### src/rtl/led_chase_scheduler.sv
// led_chase_scheduler
//
// Drives the badge LED bank as a chaser. A single "head" LED advances one
// position per step. Every LED the head leaves behind fades by a right shift
// on each later step. Per-LED 8-bit brightness is rendered through one shared
// free-running PWM counter.
//
// The buttons are active-high and asynchronous to clk. Bits 0..4 are used:
//   btn[0] run/pause toggle
//   btn[1] single step (honoured only while paused)
//   btn[2] speed up (saturates at 3)
//   btn[3] speed down (saturates at 0)
//   btn[4] direction toggle
//
// Optional build macro LED_GAMMA_EN:
//   defined   -> brightness is gamma-corrected before PWM: eff = (b*b) >> 8
//   undefined -> eff = b, and no multiplier is built
//
// | state  | meaning                                              |
// |--------|------------------------------------------------------|
// | RUN    | divider ticks advance the head                       |
// | PAUSED | head frozen; btn[1] events advance the head one step |

module led_chase_scheduler #(
  parameter int NUM_LEDS   = 11,
  parameter int TICK_DIV   = 1000000,
  parameter int FADE_SHIFT = 1
) (
  input  logic                clk,
  input  logic                rst,
  input  logic [7:0]          btn,
  output logic [NUM_LEDS-1:0] led,
  output logic [3:0]          head,
  output logic                tick,
  output logic                paused
);

  // Counter only ever needs to reach TICK_DIV-1 (the speed-0 terminal).
  localparam int CNT_W = $clog2(TICK_DIV);

  localparam logic [CNT_W-1:0] TERM0 = CNT_W'((TICK_DIV >> 0) - 1);
  localparam logic [CNT_W-1:0] TERM1 = CNT_W'((TICK_DIV >> 1) - 1);
  localparam logic [CNT_W-1:0] TERM2 = CNT_W'((TICK_DIV >> 2) - 1);
  localparam logic [CNT_W-1:0] TERM3 = CNT_W'((TICK_DIV >> 3) - 1);

  localparam logic [3:0] LAST_IDX = 4'(NUM_LEDS - 1);

  typedef enum logic [0:0] {
    S_RUN    = 1'b0,
    S_PAUSED = 1'b1
  } state_t;

  state_t             state_q, state_d;

  logic [4:0]         sync1_q, sync2_q, prev_q;
  logic [4:0]         btn_ev;

  logic [CNT_W-1:0]   cnt_q, cnt_d;
  logic [CNT_W-1:0]   term;
  logic               tick_q, tick_d;

  logic [1:0]         speed_q, speed_d;
  logic               dir_q, dir_d;

  logic [3:0]         head_q, head_d;
  logic               step;

  logic [7:0]         bright_q [NUM_LEDS];
  logic [7:0]         eff      [NUM_LEDS];

  logic [7:0]         pwm_q;
  logic [NUM_LEDS-1:0] led_q, led_d;

  logic               unused_btn_hi;

  // Bits 7..5 of the button bus are not wired to any function.
  assign unused_btn_hi = ^btn[7:5];

  // Two-flop synchronizer plus a delayed copy for rising-edge detection.
  always_ff @(posedge clk) begin
    if (rst) begin
      sync1_q <= '0;
      sync2_q <= '0;
      prev_q  <= '0;
    end else begin
      sync1_q <= btn[4:0];
      sync2_q <= sync1_q;
      prev_q  <= sync2_q;
    end
  end

  // A held button produces a single one-cycle event.
  assign btn_ev = sync2_q & ~prev_q;

  // Select the divider terminal count for the current speed.
  always_comb begin
    term = TERM0;
    case (speed_q)
      2'd0:    term = TERM0;
      2'd1:    term = TERM1;
      2'd2:    term = TERM2;
      default: term = TERM3;
    endcase
  end

  // Divider: >= (not ==) so a speed increase that leaves the counter above
  // the new terminal wraps and ticks immediately instead of running to 2^N.
  always_comb begin
    cnt_d  = cnt_q + 1'b1;
    tick_d = 1'b0;
    if (cnt_q >= term) begin
      cnt_d  = '0;
      tick_d = 1'b1;
    end
  end

  // Speed up/down; simultaneous up and down events cancel.
  always_comb begin
    speed_d = speed_q;
    if (btn_ev[2] && !btn_ev[3] && (speed_q != 2'd3)) begin
      speed_d = speed_q + 2'd1;
    end else if (btn_ev[3] && !btn_ev[2] && (speed_q != 2'd0)) begin
      speed_d = speed_q - 2'd1;
    end
  end

  // Run/pause next-state logic.
  always_comb begin
    state_d = state_q;
    case (state_q)
      S_RUN:    if (btn_ev[0]) state_d = S_PAUSED;
      S_PAUSED: if (btn_ev[0]) state_d = S_RUN;
      default:  state_d = S_RUN;
    endcase
  end

  // Step gating looks at the pre-transition state, so a tick that lands with
  // a pause toggle still steps when we were running.
  assign step = (tick_q && (state_q == S_RUN)) ||
                (btn_ev[1] && (state_q == S_PAUSED));

  // Direction toggle only affects later steps; a coinciding step uses dir_q.
  assign dir_d = btn_ev[4] ? ~dir_q : dir_q;

  // Next head position, wrapping at both ends of the bank.
  always_comb begin
    head_d = head_q;
    if (step) begin
      if (!dir_q) begin
        head_d = (head_q == LAST_IDX) ? 4'd0 : head_q + 4'd1;
      end else begin
        head_d = (head_q == 4'd0) ? LAST_IDX : head_q - 4'd1;
      end
    end
  end

  // Control registers: FSM state, divider, speed, direction and head.
  always_ff @(posedge clk) begin
    if (rst) begin
      state_q <= S_RUN;
      cnt_q   <= '0;
      tick_q  <= 1'b0;
      speed_q <= 2'd0;
      dir_q   <= 1'b0;
      head_q  <= 4'd0;
    end else begin
      state_q <= state_d;
      cnt_q   <= cnt_d;
      tick_q  <= tick_d;
      speed_q <= speed_d;
      dir_q   <= dir_d;
      head_q  <= head_d;
    end
  end

  // Brightness: on a step the new head is set to full and wins over the fade.
  always_ff @(posedge clk) begin
    if (rst) begin
      for (int i = 0; i < NUM_LEDS; i++) begin
        bright_q[i] <= 8'd0;
      end
    end else if (step) begin
      for (int i = 0; i < NUM_LEDS; i++) begin
        if (4'(i) == head_d) begin
          bright_q[i] <= 8'hFF;
        end else begin
          bright_q[i] <= bright_q[i] >> FADE_SHIFT;
        end
      end
    end
  end

`ifdef LED_GAMMA_EN
  // Square-law gamma keeps the fading tail perceptually smoother.
  always_comb begin
    for (int i = 0; i < NUM_LEDS; i++) begin
      eff[i] = 8'((16'(bright_q[i]) * 16'(bright_q[i])) >> 8);
    end
  end
`else
  // Linear brightness straight into the PWM compare.
  always_comb begin
    for (int i = 0; i < NUM_LEDS; i++) begin
      eff[i] = bright_q[i];
    end
  end
`endif

  // PWM compare: eff=0 never lights, eff=255 lights 255 of 256 cycles.
  always_comb begin
    led_d = '0;
    for (int i = 0; i < NUM_LEDS; i++) begin
      led_d[i] = (eff[i] > pwm_q);
    end
  end

  // Shared PWM counter and registered LED drive.
  always_ff @(posedge clk) begin
    if (rst) begin
      pwm_q <= 8'd0;
      led_q <= '0;
    end else begin
      pwm_q <= pwm_q + 8'd1;
      led_q <= led_d;
    end
  end

  assign led    = led_q;
  assign head   = head_q;
  assign tick   = tick_q;
  assign paused = (state_q == S_PAUSED);

endmodule

### config.mk
export PLATFORM = asap7
export DESIGN_NAME = led_chase_scheduler
export DESIGN_NICKNAME = d
export VERILOG_FILES = /design/src/rtl/led_chase_scheduler.sv
export SDC_FILE = /design/constraint.sdc
export NUM_CORES = 1
export LEC_CHECK = 0
export BUFFER_PORTS_ARGS = -buffer_cell BUFx4_ASAP7_75t_R
export CORE_ASPECT_RATIO = 1.25
export CORE_MARGIN = 3
export CORE_UTILIZATION = 67
export CORNER = BC
export DETAILED_ROUTE_END_ITERATION = 7
export GPL_TIMING_DRIVEN = 0
export PLACE_DENSITY = 0.95
export SYNTH_ARGS = -nofsm -noshare
export SYNTH_HDL_FRONTEND = slang
export SYNTH_SLANG_ARGS = --single-unit
### constraint.sdc
# times in ps, capacitances in fF
create_clock -name clk -period 425 [get_ports clk]
set_clock_uncertainty 15 [all_clocks]
set_input_delay 85 -clock clk [delete_from_list [all_inputs] [get_ports clk]]
set_output_delay 85 -clock clk [all_outputs]
set_load 2 [all_outputs]
# --- Word-level counts from Yosys, hierarchy flattened ---
# Memory sizes are Yosys's and may differ from the RTL's.
# Index checks and enable logic that the tools add are counted.
totals:
  reg_bits: 63
  ram_bits: 88
  input_bits: 10
  out_inout_bits: 17
  elab_cells: 208
  mem_count: 1
classes:
  n_addsub: 6
  order_cmp: 12
  eq_ne: 14
  muxes: 123
  n_bitwise: 26
  reduce_logical: 15
mem_list:
  columns: ["memory", "words", "word_bits", "rd", "rd_clocked_by_memory_dff", "wr", "line", "text"]
  rows:
  - ["bright_q", 11, 8, 11, 0, 11, "68", "logic [7:0] bright_q [NUM_LEDS];"]
op_table:
  columns: ["op", "n"]
  rows:
  - ["$mux 8", 22]
  - ["$mux 1", 93]
  - ["$gt 8x8->1", 11]
  - ["$pmux 20 s3", 1]
  - ["$or 1x1->1", 22]
  - ["$add 20x1->20 const B", 1]
  - ["$ge 20x20->1", 1]
  - ["$eq 3x4->1 const A", 4]
  - ["$mux 4", 4]
  - ["$eq 4x4->1 const A", 3]
  - ["$add 8x1->8 const B", 1]
  - ["$eq 2x4->1 const A", 2]
  - ["$logic_not 4->1", 2]
  - ["$logic_and 1x1->1", 6]
  - ["$and 5x5->5", 1]
  - ["$not 5->5", 1]
  - ["$add 4x1->4 const B", 1]
  - ["$eq 1x4->1 const A", 1]
  - ["$eq 4x4->1 const B", 1]
  - ["$mux 2", 2]
  - ["$reduce_bool 2->1", 2]
  - ["$sub 4x1->4 const B", 1]
  - ["$add 2x1->2 const B", 1]
  - ["$eq 2x1->1 const B", 1]
  - ["other kinds (9)", 11]

# --- Depth between registers and ports, before layout ---
# Gate-level depths: netlist of the first run.
logic_depth:
  depth_word: 12
  ltp_mapped: 10
  mapped_depth_nobuf: 7

# --- Least setup slack after synthesis of the first run ---
# No wires, ideal clock.
synth_timing:
  path_kind: "register to register"
  startpoint: "reg cnt_q[1]"
  endpoint: "reg cnt_q[18]"
  arrival_time_ps: 259.9
  t_required_ps: 395.1
  slack_ps: 135.2
  stages_incl_launch_ff: 8
  synth_period_minus_slack_ps: 289.8
  path_cell_list: "DFFHQNx1 OR5x1 OR4x1 OR3x2 OR3x2 OR3x2 XOR2x2 AND2x4"
synth_via:
  elab_chain_cells: 2
  elab_cells_between_ends: 3
  classes_between: "add/sub: 1; order compare: 1; reduce/logical: 1"
synth_rtl:
  columns: ["element", "line", "text"]
  rows:
  - ["start, declared", "58", "logic [CNT_W-1:0] cnt_q, cnt_d;"]
  - ["start signal, assigned", "168", "cnt_q <= cnt_d;"]
  - ["$ge 20x20->1", "111", "if (cnt_q >= term) begin"]
  - ["$reduce_or 2->1 (no source line)", null, null]
# Several ways; a longest one is shown, not always the timed one.
# A chain may end at the register's enable or synchronous reset.

==> impl_metrics.json, run 1 <==
{
  "via_per_inst": 8.000,
  "htreeDepth": 4,
  "grt_max_degree": 17,
  "dpl_worst_slack_ps": 122.6,
  "fmax_ghz": 3.274,
  "first_pass_iters": 4,
  "crit_required_ps": 457,
  "async_flop_share": 0,
  "synthAdderAreaFrac": 0.03716,
  "peakVddDrop_uv": 4688,
  "rsz0062_at_grt": "false",
  "p_comb_frac": 0.075,
  "track_usage": 0.07663,
  "antenna_cells": 0,
  "area_growth_pct": 10.55,
  "die_x_microns": 17.80,
  "fin_nets": 952,
  "route.m3.wl_microns": 1280,
  "numCtsBuffers": 17,
  "clk_latency_ps": 66,
  "hold_depth": 1,
  "switching_share": 0.2127,
  "finalWorstSetupSlack_ps": 119.5,
  "path_clk_slew_ps": 13,
  "status": "finished clean",
  "syn_avg_cell_area_sq_um": 0.1295,
  "tns_ps": 0,
  "yosys.area_share.simple": 0.2102,
  "cap_viol_max_count": 0,
  "min_path_type": "flip-flop to flip-flop",
  "synth_comb_area_leader": "compound AO/OA/AOI/OAI gates",
  "final_core_util": 0.7648,
  "cpPeakStageDelay_ps": 39,
  "leakagePower_nw": 91.02,
  "seq_power_share": 0.425,
  "syn_inst": 900,
  "cts_setup_buffers": 0,
  "drt_iter0_drc": 237,
  "reg2reg_from": "dir_q$_SDFFE_PP0P_",
  "rr_endpoint": "bright_q[6][0]$_SDFFCE_PN0P_",
  "finalWirelength_microns": 2357,
  "yosys.area_share.xor_xnor": 0.02202,
  "slew-limit-headroom": 0.7186,
  "worstPathCellList": "BUFx2 > INVx1 > OA211x2 > OA21x2 > AO21x1 > BUFx2 > OR4x1 > BUFx2 > OAI21x1",
  "cp-end-kind": "flip-flop",
  "grt-ovfl-total": 0,
  "synth_flop_cell": "DFFHQNx1",
  "worstPathArrival_ps": 338,
  "switching_power_uw": 282.3,
  "seq_area_frac_synth": 0.3778,
  "layout-drive-gt1-share": 0.3047,
  "layout_commonest_cell": "DFFHQNx1",
  "final_antenna_net_count": 0,
  "grt_pass1_vias": 7688,
  "drv_slew": 0,
  "place.gp.congestion": 0.5957,
  "tightestPinTransition_ps": 90.05,
  "critPathCapture": "bright_q[6][0]$_SDFFCE_PN0P_",
  "clock_sinks": 151,
  "startpoint_type": "flip-flop",
  "final_cell_mix": "DFFHQNx1 (151), AO21x1 (111), OAI21x1 (99)",
  "fp.dieH_microns": 20.75,
  "p_int_mw": 1.045,
  "power.density_mw_per_mm2": 10300,
  "io_buffers": 23,
  "finalSetupViolations": 0,
  "hold_violations": 0,
  "grt_first_pass_wirelength_microns": 3785,
  "synth_cell_types": 39,
  "vias": 8488,
  "cp_slowest_cell": "OA211x2",
  "initial_utilization": 0.6918,
  "rrSetupSlack_ps": 120,
  "ys_warn_count": 1,
  "synth_area_sq_um": 116.5,
  "ys_ff_latch": 151,
  "period_share": 0.7188,
  "core-area_sq_um": 168.5,
  "drc": 0,
  "io_pins": 27,
  "holdBufCountCts": 0,
  "path_buf_inv": 4,
  "wl_per_cell_microns": 2.221,
  "cts_root_buf": "BUFx4",
  "wl_m2_microns": 757,
  "cts_buffer_depth": 2,
  "dp_hpwl_microns": 1617,
  "rows": 53,
  "path_delay_family": "buffers and inverters",
  "r2r.worst_path.cells": 9,
  "wl_m4_microns": 268,
  "cp-startpoint": "dir_q$_SDFFE_PP0P_",
  "fill_cells": 742,
  "cts_tree": "done",
  "crit_top_cell": "BUFx2",
  "synth_compound_area_frac": 0.2837,
  "worstPathMaxFanout": 10,
  "die_area_sq_um": 369.2,
  "pwr-share-clk": 0.500,
  "cts.repair.resized": 0,
  "final.min_clock_period_ps": 305.5,
  "synthesis.nets": 910,
  "crit_type": "flip-flop to flip-flop",
  "crit_cells": 9
}
## layer usage
metal	global-route usage	vias up	share of wire
M7	0	-	0
M6	0	0	0
M5	0.01815	2	0.021
M4	0.01905	55	0.11
M3	0.1701	574	0.54
M2	0.1603	4570	0.32
M1	-	3287	-
## how the worst min path moves through the flow
| stage | startpoint | endpoint | slack, ps |
|---|---|---|---|
| floorplan | sync1_q[4]$_SDFF_PP0_ | sync2_q[4]$_SDFF_PP0_ | 15 |
| global placement | sync1_q[4]$_SDFF_PP0_ | sync2_q[4]$_SDFF_PP0_ | 15 |
| detailed placement | sync1_q[4]$_SDFF_PP0_ | sync2_q[4]$_SDFF_PP0_ | 15 |
| CTS | sync1_q[4]$_SDFF_PP0_ | sync2_q[4]$_SDFF_PP0_ | 16 |
| global route | sync1_q[4]$_SDFF_PP0_ | sync2_q[4]$_SDFF_PP0_ | 16 |
| finish | sync1_q[4]$_SDFF_PP0_ | sync2_q[4]$_SDFF_PP0_ | 16 |
## state kept, by name, summed over array words and instances (netlist names)
| name | count |
|---|---|
| speed_q | 2 |
| tick | 1 |
| bright_q | 88 |
| paused | 1 |
| pwm_q | 8 |
| sync1_q | 5 |
| led | 11 |
| dir_q | 1 |
| sync2_q | 5 |
| prev_q | 5 |
| head | 4 |
| cnt_q | 20 |
## layout make-up
cell class,instances,area (sq um),share of cell area
multi-input combinational,616,64.46,0.5003
sequential,151,44.03,0.3418
clock buffer,28,6.517,0.05059
buffer,74,5.468,0.04244
tap,106,3.091,0.02399
inverter,59,2.581,0.02003
timing repair buffer,23,2.347,0.01822
clock inverter,4,0.3353,0.002603
## cell families after synthesis
group	count (synthesis)
simple gates	270
buf+inv	133
xor+xnor	16
fa+ha+maj	33
flops	151
compound gates	297
## per-stage QoR
stage	cell area, sq um	instances	hold WS [ps]	power, mW
2_1_floorplan	116.5	900	14.88	0.6615
3_3_place_gp	122.0	1029	15.17	0.6778
3_5_place_dp	122.0	1029	15.45	0.6792
4_1_cts	128.8	1061	15.64	1.326
5_1_grt	128.8	1061	16.47	1.349
6_report	128.8	1061	15.55	1.327
## power by group through the flow
stage               clock network [mW]  registers [mW]  logic [mW]
finish                           0.664           0.564      0.0999
global route                     0.682           0.564       0.103
CTS                              0.663           0.564      0.0996
detailed placement                   0           0.580      0.0991
global placement                     0           0.580      0.0978
floorplan                            0           0.579      0.0827
## cells in the mapped netlist (10+ instances only)
| library cell | n | area share |
|---|---|---|
| AND2x2 | 31 | 0.023 |
| AND3x1 | 97 | 0.073 |
| AO21x1 | 111 | 0.083 |
| AO221x1 | 12 | 0.015 |
| AOI21x1 | 10 | 0.010 |
| BUFx2 | 73 | 0.046 |
| DFFHQNx1 | 151 | 0.38 |
| INVx1 | 59 | 0.022 |
| MAJx2 | 33 | 0.037 |
| NAND2x1 | 28 | 0.021 |
| NOR2x1 | 18 | 0.014 |
| OA211x2 | 16 | 0.016 |
| OA21x2 | 13 | 0.011 |
| OAI21x1 | 99 | 0.099 |
| OR2x2 | 33 | 0.025 |
| OR3x1 | 30 | 0.023 |
| OR4x1 | 13 | 0.011 |
Power figures use the tool's default switching activity.
==> inputs of run 2 (changes only) <==
CORE_UTILIZATION = 62   (was 67)
PLACE_DENSITY = 0.92   (was 0.95)
clock period = 300 ps   (was 425 ps; I/O delays follow)
==> run 2 against run 1 <==
  * Routed wire length fell by 0.68%
  * Largest power group unchanged
  * Sequential power grew 41%
  * Final cell count grew 0.94%
  * Utilization is 5.0 points lower
  * Clock power is 37% higher
==> impl_metrics.json, run 2 (synthesis gave the netlist of run 1 again) <==
{
  "min_path_type": "primary input to flip-flop",
  "rsz0062_at_grt": "false",
  "initial_utilization": 0.6430,
  "cts_root_buf": "BUFx4",
  "dpl_worst_slack_ps": -2.007,
  "grt_max_degree": 17,
  "final_cell_mix": "DFFHQNx1 (150), AO21x1 (111), OAI21x1 (99)",
  "finalWirelength_microns": 2341,
  "power.density_mw_per_mm2": 14250,
  "grt_first_pass_wirelength_microns": 3742,
  "slew-limit-headroom": 0.7155,
  "crit_type": "flip-flop to flip-flop",
  "wl_per_cell_microns": 2.186,
  "largest_register_ffs": 88,
  "fp.dieH_microns": 21.33,
  "fmax_ghz": 3.448,
  "drc": 0,
  "period_share": 0.9668,
  "finalWorstSetupSlack_ps": 9.966,
  "layout_commonest_cell": "DFFHQNx1",
  "clk_latency_ps": 65,
  "leakagePower_nw": 91.15,
  "crit_required_ps": 337,
  "placed_cells": 1033,
  "crit_cells": 8,
  "path_buf_inv": 2,
  "htreeDepth": 4,
  "p_comb_frac": 0.077,
  "tightestPinTransition_ps": 91.02,
  "cp-end-kind": "flip-flop",
  "cts_buffer_depth": 2,
  "clock_sinks": 151,
  "r2r.worst_path.cells": 8,
  "vias": 8623,
  "fill_cells": 834,
  "pwr-share-clk": 0.491,
  "finalInstanceArea_sq_um": 129.5,
  "fin_nets": 958,
  "drt_iter0_drc": 253,
  "switching_share": 0.2272,
  "seq_power_share": 0.432,
  "finalSetupViolations": 0,
  "hold_violations": 0,
  "path_delay_family": "simple AND/OR/NAND/NOR gates",
  "p_int_mw": 1.427,
  "cap_viol_max_count": 0,
  "cts_tree": "done",
  "dpl_cell_area_sq_um": 122.1,
  "largest_register": "bright_q",
  "drv_slew": 0,
  "dp_hpwl_microns": 1611,
  "worstPathCellList": "OR3x1 > AND2x2 > OR4x1 > AO21x1 > BUFx2 > OR4x1 > BUFx2 > OAI21x1",
  "final.min_clock_period_ps": 290.0,
  "tns_ps": 0,
  "place.gp.congestion": 0.5936,
  "die_x_microns": 18.26,
  "rows": 55,
  "status": "finished clean",
  "final_antenna_net_count": 0,
  "hold_depth": 3,
  "die_area_sq_um": 389.5,
  "via_per_inst": 8.051,
  "antenna_cells": 0,
  "peakVddDrop_uv": 5181,
  "worstPathArrival_ps": 327,
  "io_buffers": 23,
  "layout-drive-gt1-share": 0.3101,
  "switching_power_uw": 419.5,
  "stdcell_count": 1071,
  "cp_slowest_cell": "DFFHQNx2",
  "grt-ovfl-total": 0,
  "startpoint_type": "flip-flop",
  "core-area_sq_um": 181.2,
  "first_pass_iters": 4,
  "final_core_util": 0.7148,
  "path_clk_slew_ps": 13,
  "io_pins": 27,
  "numCtsBuffers": 17,
  "fin_total_pwr_mw": 1.847,
  "worstPathMaxFanout": 10,
  "grt_pass1_vias": 7751,
  "cpPeakStageDelay_ps": 53,
  "track_usage": 0.07131,
  "fin_worst_hold_slack_ps": 9.939,
  "area_growth_pct": 11.16
}
==> run 2: cell types whose count changed in the layout (fill, tap and decap cells not counted), sizes merged <==
cell	previous run	this run
BUF	125	128
CKINVDC	0	2
INV	63	64
==> run 2: cell type report <==
class / instances / area (sq um) / share of cell area
plain buffers: 74 / 5.482 / 0.04232
repair buffers: 29 / 2.799 / 0.02161
flip-flops and latches: 151 / 44.05 / 0.3400
clock inverters: 7 / 1.108 / 0.008554
inverters: 59 / 2.581 / 0.01992
multi-input cells: 616 / 64.46 / 0.4976
clock buffers: 25 / 5.861 / 0.04524
well taps: 110 / 3.208 / 0.02476
==> run 2: per-layer routing <==
layer	wire [microns]	track usage	vias up
M5	60	0.01740	2
M1	-	-	3299
M6	0	0	0
M2	751	0.1431	4644
M3	1279	0.1627	611
M7	0	0	-
M4	249	0.01812	67
==> run 2: final timing paths <==
path,startpoint,endpoint,slack [ps]
worst min-delay path,btn[0],sync1_q[0]$_SDFF_PP0_,10
worst max register to register,paused$_SDFF_PP0_,bright_q[2][4]$_SDFFCE_PN0P_,10
worst max-delay path,paused$_SDFF_PP0_,bright_q[2][4]$_SDFFCE_PN0P_,10
worst min register to register,sync1_q[4]$_SDFF_PP0_,sync2_q[4]$_SDFF_PP0_,16
==> run 2: worst register-to-register path: cells and delay by family (launching register included) <==
kind	cells	stage delay, ps
compound gates	2	36
buf+inv	2	56
flops	1	53
simple gates	4	119
==> run 2: power groups by stage <==
stage | clock, mW | combinational, mW | sequential, mW
3_5_place_dp | 0 | 0.140 | 0.822
4_1_cts | 0.904 | 0.142 | 0.798
5_1_grt | 0.930 | 0.147 | 0.798
3_3_place_gp | 0 | 0.138 | 0.822
2_1_floorplan | 0 | 0.117 | 0.820
6_report | 0.907 | 0.142 | 0.798
==> run 2: repair_timing <==
action / CTS / global route
setup endpoints to repair: 0 / 14
gates resized for setup: 0 / 2
setup buffers: 0 / 1
hold buffers: 5 / 0
hold endpoints to repair: 5 / 0
==> inputs of run 3 (changes only) <==
--- a/config.mk
+++ b/config.mk
@@ -10,3 +10,3 @@
 export CORE_MARGIN = 3
-export CORE_UTILIZATION = 62
+export CORE_UTILIZATION = 56
 export CORNER = BC
@@ -14,3 +14,3 @@
 export GPL_TIMING_DRIVEN = 0
-export PLACE_DENSITY = 0.92
+export PLACE_DENSITY = 0.88
 export SYNTH_ARGS = -nofsm -noshare
==> constraint.sdc (replaced) <==
# times in ps, capacitances in fF
create_clock -name clk -period 250 [get_ports clk]
set_clock_uncertainty 15 [all_clocks]
set_input_delay 50 -clock clk [delete_from_list [all_inputs] [get_ports clk]]
set_output_delay 50 -clock clk [all_outputs]
set_load 10 [all_outputs]
==> run 3 against run 2 <==
  * The flow now finishes with violations (setup timing)
  * Non-clock buffer count rose by 35
  * Clock power rose by 11%
  * Hold slack got worse by 0.12 ps
  * Largest cell class unchanged
  * Largest power group unchanged
==> impl_metrics.json, run 3 (synthesis gave the netlist of run 1 again) <==
{
  "die_x_microns": 18.90,
  "crit_type": "flip-flop to flip-flop",
  "finalInstanceArea_sq_um": 134.6,
  "rrSetupSlack_ps": -9,
  "power.density_mw_per_mm2": 16060,
  "largest_register": "bright_q",
  "numCtsBuffers": 17,
  "antenna_cells": 0,
  "fp.dieH_microns": 22.13,
  "htreeDepth": 4,
  "largest_register_ffs": 88,
  "fin_total_pwr_mw": 2.163,
  "cap_viol_max_count": 0,
  "io_buffers": 23,
  "worstPathArrival_ps": 299,
  "fin_nets": 993,
  "finalWirelength_microns": 2387,
  "final_cell_mix": "DFFHQNx1 (143), AO21x1 (110), OAI21x1 (99)",
  "slew-limit-headroom": 0.8220,
  "rsz0062_at_grt": "true",
  "grt-ovfl-total": 0,
  "reg2reg_from": "cnt_q[2]$_SDFF_PP0_",
  "min_path_type": "primary input to flip-flop",
  "period_share": 1.036,
  "final_core_util": 0.6690,
  "finalSetupViolations": 27,
  "r2r.worst_path.cells": 7,
  "status": "finished, violations left",
  "grt_first_pass_wirelength_microns": 3792,
  "fmax_ghz": 3.860,
  "hold_path_end": "sync1_q[0]$_SDFF_PP0_",
  "crit_top_cell": "OR3x2",
  "layout-drive-gt1-share": 0.3544,
  "worstPathCellList": "OR5x1 > OR4x1 > OR3x2 > OR3x2 > OR3x2 > XOR2x2 > AND2x4",
  "cpPeakStageDelay_ps": 44,
  "crit_required_ps": 290,
  "initial_utilization": 0.5790,
  "violations": "setup timing",
  "rows": 58,
  "clock_sinks": 151,
  "hold_violations": 0,
  "worstPathMaxFanout": 4,
  "final_antenna_net_count": 0,
  "drv_slew": 0,
  "holdCritStartpoint": "btn[0]",
  "leakagePower_nw": 98.47,
  "final.min_clock_period_ps": 259.0,
  "first_pass_iters": 4,
  "area_growth_pct": 15.54,
  "path_delay_family": "simple AND/OR/NAND/NOR gates",
  "dpl_cell_area_sq_um": 122.7,
  "cts_root_buf": "BUFx4",
  "tightestPinTransition_ps": 56.96,
  "startpoint_type": "flip-flop",
  "peakVddDrop_uv": 7424,
  "vias": 8602,
  "die_area_sq_um": 418.3,
  "drc": 0,
  "track_usage": 0.06758,
  "rr_endpoint": "cnt_q[18]$_SDFF_PP0_",
  "cp-end-kind": "flip-flop",
  "cts_tree": "done",
  "dp_hpwl_microns": 1622,
  "wl_per_cell_microns": 2.147,
  "cts_buffer_depth": 2,
  "hold_depth": 4,
  "cp_slowest_cell": "DFFHQNx2",
  "clk_latency_ps": 64,
  "io_pins": 27,
  "grt_pass1_vias": 7761,
  "path_buf_inv": 0,
  "finalWorstSetupSlack_ps": -9.048,
  "path_clk_slew_ps": 15,
  "place.gp.congestion": 0.5705,
  "grt_max_degree": 17,
  "drt_iter0_drc": 184,
  "core-area_sq_um": 201.3,
  "layout_commonest_cell": "DFFHQNx1",
  "via_per_inst": 7.736
}
[run 3: cell types whose count changed in the layout (fill, tap and decap cells not counted), moves of 5 or more]
cell,change
BUFx6f,+12
DFFHQNx2,+7
INVx1,-7
DFFHQNx1,-7
BUFx3,+32
INVx2,+5
BUFx2,-11
[run 3: report_power, final]
part           switching, mW  internal [mW]  total [mW]
combinational          0.104         0.0954       0.200
sequential            0.0173          0.939       0.956
clock                  0.420          0.587        1.01
[run 3: layout make-up]
| cell class | count | area [sq um] |
|---|---|---|
| clock buffers | 22 | 4.870 |
| flip-flops and latches | 151 | 44.15 |
| fillers | 927 | 66.62 |
| repair buffers | 65 | 5.992 |
| well taps | 116 | 3.383 |
| plain buffers | 73 | 6.269 |
| clock inverters | 10 | 2.158 |
| multi-input cells | 616 | 65.11 |
| inverters | 59 | 2.712 |
[run 3: per-stage QoR]
step | hold WS, ps | TNS (ps) | setup WS (ps) | cells
final | 9.820 | -78.16 | -9.048 | 1112
after CTS | 9.144 | -15.30 | -9.204 | 1102
after floorplan | 14.88 | -72.84 | -36.14 | 900
after global placement | 15.27 | -1044 | -49.37 | 1039
after detailed placement | 15.72 | -1177 | -50.50 | 1039
after global routing | 7.614 | -307.0 | -11.73 | 1112
[run 3: how the worst max path moves through the flow]
stage / from / slack (ps) / depth (start not counted) / end
global route: cnt_q[0]$_SDFF_PP0_ / -12 / 9 / cnt_q[9]$_SDFF_PP0_
detailed placement: cnt_q[1]$_SDFF_PP0_ / -51 / 7 / cnt_q[18]$_SDFF_PP0_
CTS: cnt_q[0]$_SDFF_PP0_ / -9 / 8 / cnt_q[18]$_SDFF_PP0_
floorplan: cnt_q[0]$_SDFF_PP0_ / -36 / 8 / cnt_q[18]$_SDFF_PP0_
global placement: cnt_q[1]$_SDFF_PP0_ / -49 / 7 / cnt_q[18]$_SDFF_PP0_
finish: cnt_q[2]$_SDFF_PP0_ / -9 / 7 / cnt_q[18]$_SDFF_PP0_
[run 3: worst reg2reg max path, delay by kind of cell (launching register included)]
family	cells	stage delay (ps)
xor gates and xnor gates	1	28
DFF	1	44
and+or+nand+nor	6	163
[run 3: what timing repair did]
action | in CTS | in global routing
hold buffers | 10 | 0
hold endpoints to repair | 5 | 0
setup buffers | 19 | 11
setup endpoints to repair | 105 | 96
pin swaps | 14 | 13
resized for setup | 36 | 12
gates cloned | 2 | 0
[run 3: per-layer routing]
metal,routed length (microns),part of all wire,GRT usage,vias to the layer above
M1,-,-,-,3366
M2,820,0.34,0.1429,4657
M3,1248,0.52,0.1485,530
M4,266,0.11,0.01685,49
M5,51,0.021,0.01626,0
M6,0,0,0,0
M7,0,0,0,-
